### config.mk
export PLATFORM = asap7
export DESIGN_NAME = fetch_pc_ctrl
export DESIGN_NICKNAME = d
export VERILOG_FILES = /design/src/rtl/fetch_pc_ctrl.sv
export SDC_FILE = /design/constraint.sdc
export NUM_CORES = 1
export LEC_CHECK = 0
export BUFFER_PORTS_ARGS = -buffer_cell BUFx4_ASAP7_75t_R
export CAP_MARGIN = 20
export CORE_AREA = 1.2 1.2 12.2 16.7
export CORNER = TC
export DETAILED_ROUTE_END_ITERATION = 6
export DIE_AREA = 0 0 13.4 17.9
export HOLD_SLACK_MARGIN = 2.0
export PLACE_DENSITY = 0.72
export SLEW_MARGIN = 25
export SYNTH_ARGS = -nofsm -noshare
export SYNTH_HDL_FRONTEND = slang
export SYNTH_SLANG_ARGS = --single-unit
### constraint.sdc
# times in ps, capacitances in fF
create_clock -name clk -period 820 [get_ports clk]
set_clock_uncertainty 10 [all_clocks]
set_input_delay 41 -clock clk [delete_from_list [all_inputs] [get_ports clk]]
set_output_delay 41 -clock clk [all_outputs]
set_load 0.5 [all_outputs]
### src/rtl/fetch_pc_ctrl.sv
// Fetch-stage PC sequencer: owns the PC / inst SRAM address, holds on stalls and
// unresolved branches, redirects on taken branches (after the delay slot) and exceptions.
module fetch_pc_ctrl #(
    parameter logic [31:0] RESET_ADDR = 32'hBFC00000,
    parameter logic [31:0] EXC_ADDR   = 32'hBFC00380,
    parameter int unsigned BR_TIMEOUT = 15
) (
    input  logic        clk,
    input  logic        resetn,
    input  logic        stall_i,
    input  logic        br_pending_i,
    input  logic        br_valid_i,
    input  logic        br_taken_i,
    input  logic [31:0] br_target_i,
    input  logic        exc_i,
    output logic        inst_sram_en,
    output logic [3:0]  inst_sram_wen,
    output logic [31:0] inst_sram_addr,
    output logic        fe_stall,
    output logic        fe_flush,
    output logic        br_err_o,
    output logic [31:0] stall_cnt_o,
    output logic [1:0]  state_o
);

    typedef enum logic [1:0] {
        BOOT    = 2'd0,
        RUN     = 2'd1,
        BR_WAIT = 2'd2,
        SPARE   = 2'd3
    } state_t;

    localparam logic [7:0] TIMEOUT = 8'(BR_TIMEOUT);

    state_t      state, state_next;
    logic [31:0] pc, pc_next;
    logic [7:0]  wait_cnt, wait_cnt_next;
    logic [31:0] stall_cnt;
    logic        en, stall, flush, err;

    always_ff @(posedge clk) begin
        if (!resetn) begin
            state     <= BOOT;
            pc        <= RESET_ADDR;
            wait_cnt  <= 8'd0;
            stall_cnt <= 32'd0;
        end else begin
            state    <= state_next;
            pc       <= pc_next;
            wait_cnt <= wait_cnt_next;
            if (stall && (state != BOOT) && (stall_cnt != 32'hFFFF_FFFF))
                stall_cnt <= stall_cnt + 32'd1;
        end
    end

    always_comb begin
        state_next    = state;
        pc_next       = pc;
        wait_cnt_next = wait_cnt;
        en            = 1'b1;
        stall         = 1'b0;
        flush         = 1'b0;
        err           = 1'b0;
        case (state)
            BOOT: begin
                en         = 1'b0;
                stall      = 1'b1;
                state_next = RUN;
            end
            BR_WAIT: begin
                if (exc_i) begin
                    pc_next    = EXC_ADDR;
                    flush      = 1'b1;
                    state_next = RUN;
                end else if (stall_i) begin
                    stall = 1'b1;
                end else if (br_valid_i) begin
                    pc_next    = br_taken_i ? br_target_i : pc + 32'd4;
                    state_next = RUN;
                end else if (wait_cnt == TIMEOUT) begin
                    // Give up on decode and fall through past the delay slot
                    pc_next    = pc + 32'd4;
                    err        = 1'b1;
                    state_next = RUN;
                end else begin
                    stall         = 1'b1;
                    wait_cnt_next = wait_cnt + 8'd1;
                end
            end
            default: begin
                // RUN, and the unreachable spare encoding behaves as RUN
                state_next = RUN;
                if (exc_i) begin
                    pc_next = EXC_ADDR;
                    flush   = 1'b1;
                end else if (stall_i) begin
                    stall = 1'b1;
                end else if (br_pending_i) begin
                    pc_next       = pc + 32'd4;
                    wait_cnt_next = 8'd0;
                    state_next    = BR_WAIT;
                end else begin
                    pc_next = pc + 32'd4;
                end
            end
        endcase
        if (!resetn) begin
            en    = 1'b0;
            stall = 1'b1;
            flush = 1'b0;
            err   = 1'b0;
        end
    end

    assign inst_sram_en   = en;
    assign inst_sram_wen  = 4'b0000;
    assign inst_sram_addr = pc;
    assign fe_stall       = stall;
    assign fe_flush       = flush;
    assign br_err_o       = err;
    assign stall_cnt_o    = stall_cnt;
    assign state_o        = state;

endmodule

# Yosys cells after proc, flatten, opt, wreduce, memory -nomap -nowiden
# Cells that the tools add are included.
# word_totals
reg_bits,74
input_bits,39
output_inout_bits,74
word_cells,69
# classes
n_addsub,3
eq_ne,8
n_mux,43
bitwise_logic,3
reduce_logical,8
# op_table
operator,n
32-bit two-way mux,7
32-bit case mux with 2 select lines,1
8-bit two-way mux,7
32-bit by 1-bit adder with 32-bit output (second input constant),1
32-bit by 3-bit adder with 32-bit output (second input constant),1
32-bit inequality test (second input constant),1
1-bit two-way mux,18
8-bit case mux with 2 select lines,1
2-bit two-way mux,7
8-bit by 1-bit adder with 8-bit output (second input constant),1
8-bit by 4-bit == test with 1-bit output (second input constant),1
6-bit AND reduction,1
2-bit inequality test (second input constant),2
4-bit inequality test (second input constant),1
2-bit case mux with 2 select lines,1
2-bit nonzero test,2
3-bit inequality test (second input constant),1
1-bit NOT,3
3-bit AND reduction,1
2-bit == test (second input constant),1
1-bit logical AND,2
2-bit logical NOT,1
2-bit by 1-bit inequality test with 1-bit output (second input constant),1
1-bit case mux with 2 select lines,1
2-bit AND reduction,1

# Logic depth before layout (Yosys ltp)
# Gate-level depths: netlist (run 1).
# logic_depth
word_depth,9
depth_mapped,8
mapped_depth_nobuf,6

# Worst setup path before layout (run 1)
# OpenSTA, ideal clock, no wires.
# synth_timing
path_type,register to register
from,"reg stall_cnt[8], in the netlist stall_cnt_o[8]"
to,"reg stall_cnt[26], in the netlist stall_cnt_o[26]"
setup_time_ps,20.1
t_arrival_ps,315.4
t_required_ps,789.9
setup_slack_ps,474.5
path_stages_with_launch,7
path_buffers,0
synth_period_minus_slack_ps,345.5
cell_sequence,DFFHQNx1 > OR5x1 > OR4x1 > OR5x1 > OR4x1 > OAI21x1 > OA211x2
# synth_via
elab_chain_cells,2
word_cells_on_any_way,3
cone_classes,add/sub (1); eq/ne (1); reduce/logical (1)
# synth_lines
element,line_no,source
"start, declared",38,logic [31:0] stall_cnt;
"start signal, assigned",52,stall_cnt <= stall_cnt + 32'd1;
branches (longest 2 deep; another with 32-bit by 1-bit adder with 32-bit output),--,
# Parallel ways; which one is timed is not known.
# A chain may end at the register's enable or synchronous reset.

# Final worst setup path (run 1)
# layout_timing
from,reg wait_cnt[1]
to,out fe_stall
# layout_via
elab_chain_cells,7
# layout_lines
element,line_no,source
"start, declared",37,"logic [7:0] wait_cnt, wait_cnt_next;"
"start signal, assigned",50,wait_cnt <= wait_cnt_next;
8-bit by 4-bit == test with 1-bit output,80,end else if (wait_cnt == TIMEOUT) begin
1-bit two-way mux,80,
1-bit two-way mux,77,end else if (br_valid_i) begin
1-bit two-way mux,75,end else if (stall_i) begin
1-bit two-way mux,71,if (exc_i) begin
1-bit case mux with 2 select lines,64,case (state)
1-bit two-way mux,107,if (!resetn) begin
"end, declared",19,"output logic fe_stall,"
# No other way between the ends.

==> flow_summary.rst, run 1 <==
.. list-table::
   :header-rows: 1

   * - Metric
     - Value
   * - CP endpoint kind
     - output port
   * - Diodes inserted
     - 0
   * - Number of I/O pins
     - 113
   * - Net switching power
     - 0.05959 mW
   * - CTS sink count
     - 74
   * - Total half-perimeter wirelength after legalization and detailed placement
     - 1187 um
   * - CP Data Required Time
     - 769 ps
   * - Overall global routing resource usage
     - 0.08007
   * - CTS tree
     - done
   * - Post-route non-filler standard cell count
     - 771
   * - Leakage
     - 80.89 nW
   * - WL per Instance
     - 2.067 um
   * - Quantity of I/O buffers inserted on ports
     - 108
   * - Number of distinct library cells after synthesis
     - 33
   * - Floorplan core area
     - 164.9 sq um
   * - Count of maximum capacitance violations
     - 0
   * - Relative slew slack
     - 0.5231
   * - Global-route wire length before repair
     - 2545 um
   * - Top-area cell type share of the netlist area
     - 0.3282
   * - Share of total power in combinational logic
     - 0.133
   * - Post-Route WL
     - 1594 um
   * - Area of combinational cells with multiple inputs
     - 37.75 sq um
   * - Maximum vdd drop
     - 1.532 mV
   * - Post-layout nets
     - 693
   * - Fraction of the yosys area taken by sequential cells
     - 0.3282
   * - Async S/R FF share, synth
     - 0
   * - Startpoint class of the critical path
     - flop
   * - Clock Root Buffer
     - BUFx4
   * - Combined area of all synthesized cells
     - 65.74 sq um
   * - Floorplan die height
     - 17.90 um
   * - Initial core utilization
     - 0.3986
   * - Total of endpoints with negative setup slack in the final report
     - 0
   * - Drt first pass iters
     - 4
   * - Cell at the slowest stage of the critical path
     - DFFHQNx1
   * - Routed M3 length
     - 840 um
   * - Number of warning messages in the yosys log
     - 1
   * - Cells taking the most area after synthesis
     - DFFHQNx1 (33%), OR4x1 (6.2%), OA21x2 (5.9%)
   * - Number of DRC markers in iteration 0
     - 135
   * - Via count
     - 5451
   * - Vias per cell
     - 7.070
   * - Top Family by Delay on Critical Path
     - simple AND/OR/NAND/NOR gates
   * - Worst Setup Slack post-DPL
     - 434.4 ps
   * - CTS H-Tree Depth
     - 3
   * - Power density over the cells
     - 3011 mW/mm^2
   * - Instance count of the mapped netlist
     - 563
   * - Path type of the worst min-delay path
     - in -> reg
   * - Setup TNS
     - 0 ps
   * - Source-to-sink clock delay at the later pin of the worst-skew pair
     - 65 ps
   * - Number of cells upsized or downsized after cts
     - 0
   * - Slowest cell delay on critical path
     - 74 ps
   * - Die ar.
     - 239.9 sq um
   * - M4 layer wire length in the routed design
     - 120 um
   * - Portion of total power attributed to sequential cells
     - 0.465
   * - Post-detailed-route count of antenna-violating nets
     - 0
   * - Critical path type
     - reg -> out
   * - Area taken by flip-flops and latches
     - 21.58 sq um
   * - Data arrival at the endpoint of the critical path
     - 370 ps
   * - Clock transition at the registers of the reported paths
     - 25 ps
   * - Count of hold-fix buffers inserted at cts
     - 0
   * - Post-Place Cells
     - 751
   * - FF+latch count, synth
     - 74
   * - Highest Clock Rate
     - 2.375 GHz
   * - Commonest cells in the synthesized netlist
     - INVx1 (84), DFFHQNx1 (74), OR4x1 (40)
   * - Post-route fraction of the period consumed by the critical path
     - 0.5135
   * - RSZ-0062 raised after global routing
     - no
   * - Post-synthesis to final-layout area growth
     - 22.33%
   * - Row cnt
     - 56
   * - Largest net degree at the start of global routing
     - 73
   * - Die Width
     - 13.40 um
   * - Final setup margin
     - 398.9 ps
   * - Hold violation count in the final report
     - 0
   * - Switching part of the total
     - 0.2460
   * - DRC Markers
     - 0
   * - Fillers
     - 853
   * - Post-synthesis area per instance
     - 0.1168 sq um
   * - Routability cong.
     - 0.5304
   * - CP cell instances
     - NOR3x1 > AND5x1 > OA21x2 > NAND2x1 > BUFx4
   * - Part of the total power dissipated in the clock network
     - 0.402
   * - Fraction of layout instances using a drive strength above 1
     - 0.3778
   * - Slew Limit Fails
     - 0
   * - Overflow after GRT
     - 0
   * - Most numerous cell in the Yosys netlist
     - INVx1
   * - Final min period
     - 421.1 ps
   * - Number of buffers on the longest clock path
     - 2
   * - Worst Path Max Fanout
     - 30
   * - Top cell type by total area after synthesis
     - DFFHQNx1
   * - Transition time of the tightest slew-check pin
     - 152.6 ps
   * - Most used flip-flop cell after synthesis
     - DFFHQNx1
   * - P_int
     - 0.1825 mW
   * - Buf/Inv on CP
     - 1
   * - Total setup buffers inserted after CTS
     - 0
   * - Result of the run
     - complete, no violations
   * - Number of buffers added by the clock tree synthesis step
     - 9
   * - WL M2
     - 569 um
   * - Number of global-route vias before repair
     - 5265
state kept, by name (all words and copies together), names as in the netlist:
name	count
inst_sram_addr	32
stall_cnt_o	32
wait_cnt	8
state_o	2
metrics by stage:
step / util / area [sq um] / power (mW) / hold WS (ps)
after global placement: 0.4701 / 77.54 / 0.1483 / 46.53
after detailed placement: 0.4701 / 77.54 / 0.1485 / 47.53
final: 0.4876 / 80.42 / 0.2422 / 9.165
after CTS: 0.4850 / 79.99 / 0.2422 / 3.535
after floorplan: - / 65.87 / 0.1380 / 45.22
after global routing: 0.4876 / 80.42 / 0.2478 / 4.449
routing by layer:
layer	global-route usage	part of all wire	vias up
M4	0.01917	0.075	68
M2	0.1669	0.36	2888
M1	-	-	2156
M7	0	0	-
M6	0	0	0
M5	0.02701	0.040	0
M3	0.1732	0.53	339
power by group through the flow:
stage	registers [mW]	clock network, mW	logic (mW)
after floorplan	0.116	0	0.0222
after global placement	0.117	0	0.0313
after detailed placement	0.117	0	0.0314
after CTS	0.113	0.0981	0.0316
after global routing	0.113	0.101	0.0336
final	0.113	0.0975	0.0322
worst reg2reg max path: stages, from the launching register on:
cell	delay, ps
DFFHQNx1	72
OR5x1	63
OR4x1	61
NOR3x1	60
OR3x1	63
OAI21x1	18
OA211x2	37
cell families (layout without fill, tap and decap cells):
logic type | count (synthesis) | after routing | synth area share
AOI/OAI and AO/OA | 146 | 146 | 0.2473
xor gates and xnor gates | 11 | 11 | 0.02706
buffers and inverters | 120 | 213 | 0.09692
DFF | 74 | 74 | 0.3282
other | 1 | 4 | 0.0006653
and+or+nand+nor | 211 | 211 | 0.2998
cell usage in the layout, fill, tap and decap left out, drive strengths merged, types with 3 or more instances in the layout:
master  synthesis  routed
AO21           30      30
OR5             8       8
OA211          22      22
AND3           31      31
AND5            3       3
OR3            30      30
INV            85      88
NOR2           10      10
AOI21           8       8
OR4            40      40
NOR3            4       4
AO221           8       8
TIELO           1       4
DFFHQN         74      74
NAND2          36      36
AND4            4       4
OA21           38      38
AO32           11      11
BUF            35     125
XNOR2          11      11
AND2           27      27
OAI21          18      18
OR2            18      18
final cells by class:
type / instances / area share
Multi-Input combinational cell: 368 / 0.4694
Sequential cell: 74 / 0.2683
Timing Repair Buffer: 112 / 0.1425
Inverter: 85 / 0.04659
Tap cell: 112 / 0.04061
Clock buffer: 13 / 0.02737
Clock inverter: 3 / 0.003082
Tie cell: 4 / 0.002175
worst paths after layout:
| kind | from | end | slack (ps) | cells past startpoint |
|---|---|---|---|---|
| hold reg to reg | stall_cnt_o[31]$_SDFFE_PN0P_ | stall_cnt_o[31]$_SDFFE_PN0P_ | 47 | 1 |
| setup reg to reg | stall_cnt_o[8]$_SDFFE_PN0P_ | stall_cnt_o[13]$_SDFFE_PN0P_ | 434 | 6 |
| hold / removal | br_target_i[0] | inst_sram_addr[0]$_SDFFE_PN0P_ | 9 | 3 |
| setup / recovery | wait_cnt[1]$_SDFFE_PN0P_ | fe_stall | 399 | 5 |
Note: power is estimated with default switching activity, not from simulation.
==> run 2: changes to the inputs <==
==> constraint.sdc (replaced) <==
# times in ps, capacitances in fF
create_clock -name clk -period 430 [get_ports clk]
set_clock_uncertainty 10 [all_clocks]
set_input_delay 21.5 -clock clk [delete_from_list [all_inputs] [get_ports clk]]
set_output_delay 21.5 -clock clk [all_outputs]
set_load 0.5 [all_outputs]
==> flow_summary.rst, run 2 (same netlist as run 1, synthesis figures left out) <==
.. list-table::
   :header-rows: 1

   * - Metric
     - Value
   * - Commonest cells after routing, fill and taps aside
     - BUFx4 (117), INVx1 (84), DFFHQNx1 (74)
   * - Vias per cell
     - 6.904 (-2.4%)
   * - CP Data Required Time
     - 481 ps (-288 ps)
   * - Post-route fraction of the period consumed by the critical path
     - 0.8967
   * - Total of endpoints with negative setup slack in the final report
     - 0 (unchanged)
   * - Clock transition at the registers of the reported paths
     - 26 ps (about the same)
   * - Slew Limit Fails
     - 0 (unchanged)
   * - Number of global-route vias before repair
     - 5338 (+1.4%)
   * - Final core area utilization
     - 0.4943 (+0.006718)
   * - Data arrival at the endpoint of the critical path
     - 436 ps (+66 ps)
   * - DRC Markers
     - 0 (unchanged)
   * - Setup TNS
     - 0 ps (unchanged)
   * - Die Width
     - 13.40 um (unchanged)
   * - Fraction of layout instances using a drive strength above 1
     - 0.3953 (+0.01744)
   * - Most frequent standard cell in the layout excluding fill and tap cells
     - BUFx4
   * - Diodes inserted
     - 0 (unchanged)
   * - Post-synthesis to final-layout area growth
     - 24.02%
   * - Post-detailed-route count of antenna-violating nets
     - 0 (unchanged)
   * - Largest net degree at the start of global routing
     - 72 (-1.4%)
   * - Number of buffers added by the clock tree synthesis step
     - 9 (unchanged)
   * - Drt first pass iters
     - 3 (-1)
   * - Global-route wire length before repair
     - 2565 um (+0.79%)
   * - Hold violation count in the final report
     - 0 (unchanged)
   * - Number of DRC markers in iteration 0
     - 148 (+9.6%)
   * - Area of combinational cells with multiple inputs
     - 37.75 sq um (unchanged)
   * - Post-layout nets
     - 712 (+2.7%)
   * - CTS H-Tree Depth
     - 3 (unchanged)
   * - Worst Setup Slack post-DPL
     - 48.88 ps (-385.5 ps)
   * - Floorplan core area
     - 164.9 sq um (unchanged)
   * - Quantity of I/O buffers inserted on ports
     - 108 (unchanged)
   * - Clock Root Buffer
     - BUFx4
   * - Final min period
     - 385.6 ps
   * - CTS sink count
     - 74 (unchanged)
   * - Result of the run
     - complete, no violations
   * - Total half-perimeter wirelength after legalization and detailed placement
     - 1229 um (+3.5%)
   * - Fillers
     - 908 (+6.4%)
   * - Source-to-sink clock delay at the later pin of the worst-skew pair
     - 65 ps (about the same)
   * - Worst hold margin
     - 6.140 ps (-3.025 ps)
   * - Power density over the cells
     - 5509 mW/mm^2 (+83%)
   * - Path type of the worst min-delay path
     - in -> reg
   * - Post-Route WL
     - 1621 um (+1.7%)
   * - Floorplan die height
     - 17.90 um (unchanged)
   * - Via count
     - 5454 (+0.055%)
   * - WL per Instance
     - 2.052 um (-0.75%)
   * - Initial core utilization
     - 0.3986 (unchanged)
   * - Highest Clock Rate
     - 2.594 GHz
   * - CTS tree
     - done
   * - CP endpoint kind
     - flop
   * - Overall power consumption
     - 0.4492 mW (+85%)
   * - Hold Path Depth
     - 4 (+1)
   * - Total setup buffers inserted after CTS
     - 0 (unchanged)
   * - Number of cells on the worst reg-to-reg path
     - 6 (unchanged)
   * - Area taken by flip-flops and latches
     - 21.58 sq um (unchanged)
   * - Row cnt
     - 56 (unchanged)
   * - Startpoint class of the critical path
     - flop
   * - Number of I/O pins
     - 113 (unchanged)
   * - Final setup margin
     - 44.43 ps (-354.5 ps)
   * - Number of buffers on the longest clock path
     - 2 (unchanged)
   * - Overflow after GRT
     - 0 (unchanged)
   * - Overall global routing resource usage
     - 0.08085 (+0.0007806)
   * - Worst Path Max Fanout
     - 15 (-50%)
   * - Die ar.
     - 239.9 sq um (unchanged)
   * - Critical path type
     - reg -> reg
   * - Count of maximum capacitance violations
     - 0 (unchanged)
   * - Transition time of the tightest slew-check pin
     - 194.6 ps (+41.97 ps)
   * - Routability cong.
     - 0.5478 (+3.3%)
   * - Maximum vdd drop
     - 2.653 mV (+73%)
   * - Relative slew slack
     - 0.3919 (-0.1312)
   * - RSZ-0062 raised after global routing
     - no
   * - Leakage
     - 81.92 nW (+1.3%)
==> run 2: cell types whose count changed in the layout (fill, tap and decap cells not counted) <==
cell / delta
BUFx6f: -2
BUFx4f: +1
BUFx2: +15
BUFx3: +6
INVx3: +1
BUFx10: -2
==> run 2: path summary, 6_finish.rpt <==
| path | from | slack, ps | end |
|---|---|---|---|
| max | stall_cnt_o[8]$_SDFFE_PN0P_ | 44 | stall_cnt_o[18]$_SDFFE_PN0P_ |
| max reg2reg | stall_cnt_o[8]$_SDFFE_PN0P_ | 44 | stall_cnt_o[18]$_SDFFE_PN0P_ |
| min reg2reg | stall_cnt_o[31]$_SDFFE_PN0P_ | 48 | stall_cnt_o[31]$_SDFFE_PN0P_ |
| min | br_target_i[1] | 6 | inst_sram_addr[1]$_SDFFE_PN0P_ |
==> run 2: worst max-delay path, cell delays in order, from the launching register on <==
cell and delay (ps):
DFFHQNx1 72, OR5x1 62, OR4x1 59, NOR3x1 59, OR3x1 62, OAI21x1 15
OA211x2 37
==> run 2: area by class of cell <==
cell class                      count  share of cell area
Sequential cell                    74              0.2647
Inverter                           85             0.04596
Timing Repair Buffer              131              0.1568
Multi-Input combinational cell    368              0.4630
Tie cell                            4            0.002146
Clock buffer                       12             0.02343
Clock inverter                      4            0.003934
Tap cell                          112             0.04006
==> run 2: where the power goes <==
| part | leakage (nW) | internal [mW] | switching [mW] |
|---|---|---|---|
| clock network | 3.00 | 0.0922 | 0.0790 |
| logic | 62.7 | 0.0354 | 0.0279 |
| registers | 16.2 | 0.208 | 0.00669 |
| total | 81.9 | 0.336 | 0.114 |
==> run 2: through the flow <==
stage               cell area, sq um  cells
floorplan                      65.87    566
global placement               78.06    757
detailed placement             78.06    757
CTS                            81.46    789
global route                   81.53    790
finish                         81.53    790
==> run 2: routing by layer <==
metal,up-vias,global-route usage,routed length (um)
M1,2195,-,-
M2,2881,0.1704,594
M3,300,0.1703,839
M4,78,0.01802,108
M5,0,0.03252,80
M6,0,0,0
M7,-,0,0
==> run 2: repair_timing <==
item | CTS | global route
setup endpoints to repair | 0 | 0
endpoints found under the hold margin | 14 | 1
resized for setup | 0 | 0
hold buffers | 16 | 1
==> run 3: changes to the inputs <==
--- a/config.mk
+++ b/config.mk
@@ -13,6 +13,7 @@
 export DIE_AREA = 0 0 13.4 17.9
 export HOLD_SLACK_MARGIN = 2.0
 export PLACE_DENSITY = 0.72
+export REMOVE_ABC_BUFFERS = 1
 export SLEW_MARGIN = 25
 export SYNTH_ARGS = -nofsm -noshare
 export SYNTH_HDL_FRONTEND = slang
==> flow_summary.rst, run 3 (same netlist as run 1, synthesis figures left out) <==
.. list-table::
   :header-rows: 1

   * - Metric
     - Value
   * - Number of buffers added by the clock tree synthesis step
     - 9 (unchanged)
   * - Count of maximum capacitance violations
     - 0 (unchanged)
   * - Total setup buffers inserted after CTS
     - 0 (unchanged)
   * - Total of endpoints with negative setup slack in the final report
     - 0 (unchanged)
   * - Post-synthesis to final-layout area growth
     - 24.26%
   * - Post-layout nets
     - 713 (+0.14%)
   * - Source-to-sink clock delay at the later pin of the worst-skew pair
     - 65 ps (about the same)
   * - Final core area utilization
     - 0.4953 (+0.0009730)
   * - Transition time of the tightest slew-check pin
     - 187.3 ps (-7.332 ps)
   * - Worst Path Max Fanout
     - 15 (unchanged)
   * - Number of I/O pins
     - 113 (unchanged)
   * - Maximum vdd drop
     - 3.161 mV (+19%)
   * - Data arrival at the endpoint of the critical path
     - 438 ps (+2 ps)
   * - Leakage
     - 81.79 nW (-0.15%)
   * - Power density over the cells
     - 5382 mW/mm^2 (-2.3%)
   * - Placed Area
     - 78.12 sq um (about the same)
   * - Hold violation count in the final report
     - 0 (unchanged)
   * - Drt first pass iters
     - 4 (+1)
   * - CTS sink count
     - 74 (unchanged)
   * - Die ar.
     - 239.9 sq um (unchanged)
   * - CTS tree
     - done
   * - Most frequent standard cell in the layout excluding fill and tap cells
     - BUFx4
   * - Worst hold margin
     - 5.022 ps (-1.118 ps)
   * - Path type of the worst min-delay path
     - in -> reg
   * - Overall power consumption
     - 0.4397 mW (-2.1%)
   * - Post-route fraction of the period consumed by the critical path
     - 0.8966 (about the same)
   * - Total half-perimeter wirelength after legalization and detailed placement
     - 1223 um (-0.55%)
   * - Overflow after GRT
     - 0 (unchanged)
   * - GR M3 Demand/Resource
     - 0.1650 (-0.005311)
   * - WL per Instance
     - 2.044 um (-0.37%)
   * - RSZ-0062 raised after global routing
     - no
   * - CP endpoint kind
     - flop
   * - Final design instance area without fill
     - 81.69 sq um (+0.20%)
   * - Floorplan core area
     - 164.9 sq um (unchanged)
   * - DRC Markers
     - 0 (unchanged)
   * - Post-route non-filler standard cell count
     - 791 (+0.13%)
   * - Setup TNS
     - 0 ps (unchanged)
   * - Row cnt
     - 56 (unchanged)
   * - Quantity of I/O buffers inserted on ports
     - 108 (unchanged)
   * - Fraction of layout instances using a drive strength above 1
     - 0.3962 (+0.0008906)
   * - Final min period
     - 385.5 ps (-0.04620 ps)
   * - Largest net degree at the start of global routing
     - 72 (unchanged)
   * - Layer with the highest usage
     - M2
   * - Highest Clock Rate
     - 2.594 GHz (about the same)
   * - Final setup margin
     - 44.47 ps (+0.04620 ps)
   * - Number of cells upsized or downsized after cts
     - 0 (unchanged)
   * - Vias per cell
     - 7.019 (+1.7%)
   * - Post-detailed-route count of antenna-violating nets
     - 0 (unchanged)
   * - Slew Limit Fails
     - 0 (unchanged)
   * - Area of combinational cells with multiple inputs
     - 37.75 sq um (unchanged)
   * - Relative slew slack
     - 0.4148 (+0.02291)
   * - Count of hold-fix buffers inserted at cts
     - 18 (+2)
   * - Clock transition at the registers of the reported paths
     - 26 ps (about the same)
   * - Overall global routing resource usage
     - 0.07973 (-0.001114)
   * - Routability cong.
     - 0.5463 (-0.27%)
   * - Diodes inserted
     - 0 (unchanged)
   * - Clock Root Buffer
     - BUFx4
   * - Area taken by flip-flops and latches
     - 21.58 sq um (unchanged)
   * - Result of the run
     - complete, no violations
   * - Global-route wire length before repair
     - 2530 um (-1.4%)
   * - Number of global-route vias before repair
     - 5290 (-0.90%)
   * - Floorplan die height
     - 17.90 um (unchanged)
   * - Commonest cells after routing, fill and taps aside
     - BUFx4 (117), INVx1 (84), DFFHQNx1 (74)
   * - Worst Setup Slack post-DPL
     - 47.82 ps (-1.055 ps)
   * - GRT M4 Usage
     - 0.02000 (+0.001983)
   * - Initial core utilization
     - 0.3986 (unchanged)
   * - Grt M2 use
     - 0.1737 (+0.003247)
   * - Number of DRC markers in iteration 0
     - 152 (+2.7%)
   * - Startpoint class of the critical path
     - flop
   * - Post-Route WL
     - 1617 um (-0.25%)
   * - Die Width
     - 13.40 um (unchanged)
   * - CP Data Required Time
     - 482 ps (+2 ps)
   * - Post-Place Cells
     - 757 (unchanged)
   * - Critical path type
     - reg -> reg
   * - CTS H-Tree Depth
     - 3 (unchanged)
   * - Number of buffers on the longest clock path
     - 2 (unchanged)
   * - Via count
     - 5552 (+1.8%)
   * - Fillers
     - 888 (-2.2%)
## run 3: cell types whose count changed in the layout (fill, tap and decap cells not counted), sizes merged
cell / delta
CKINVDC: +1
## run 3: where the power goes
| part | internal, mW | switching, mW | total (mW) |
|---|---|---|---|
| Combinational | 0.0357 | 0.0281 | 0.0639 |
| Clock | 0.0775 | 0.0838 | 0.161 |
| Sequential | 0.208 | 0.00662 | 0.214 |
## run 3: worst max-delay path: stages, from the launching register on
cell,delay [ps]
DFFHQNx1,73
OR5x1,63
OR4x1,60
NOR3x1,60
OR3x1,62
OAI21x1,16
OA211x2,37
## run 3: area by class of cell
class                      count  area share
tie                            4    0.002142
tap                          112     0.03998
clock buffer                  11     0.01910
sequential                    74      0.2641
timing repair buffer         132      0.1581
multi-input combinational    368      0.4621
inverter                      85     0.04587
clock inverter                 5    0.008567
## run 3: worst paths after layout
path / depth (start not counted) / endpoint / slack, ps / start
max: 6 / stall_cnt_o[13]$_SDFFE_PN0P_ / 44 / stall_cnt_o[8]$_SDFFE_PN0P_
min: 3 / inst_sram_addr[22]$_SDFFE_PN1P_ / 5 / br_target_i[22]
max reg2reg: 6 / stall_cnt_o[13]$_SDFFE_PN0P_ / 44 / stall_cnt_o[8]$_SDFFE_PN0P_
min reg2reg: 1 / stall_cnt_o[31]$_SDFFE_PN0P_ / 47 / stall_cnt_o[31]$_SDFFE_PN0P_
## run 3: routing by layer
metal / share of wire / wire [um]
M4: 0.085 / 137
M6: 0 / 0
M5: 0.037 / 60
M3: 0.50 / 805
M7: 0 / 0
M2: 0.38 / 614
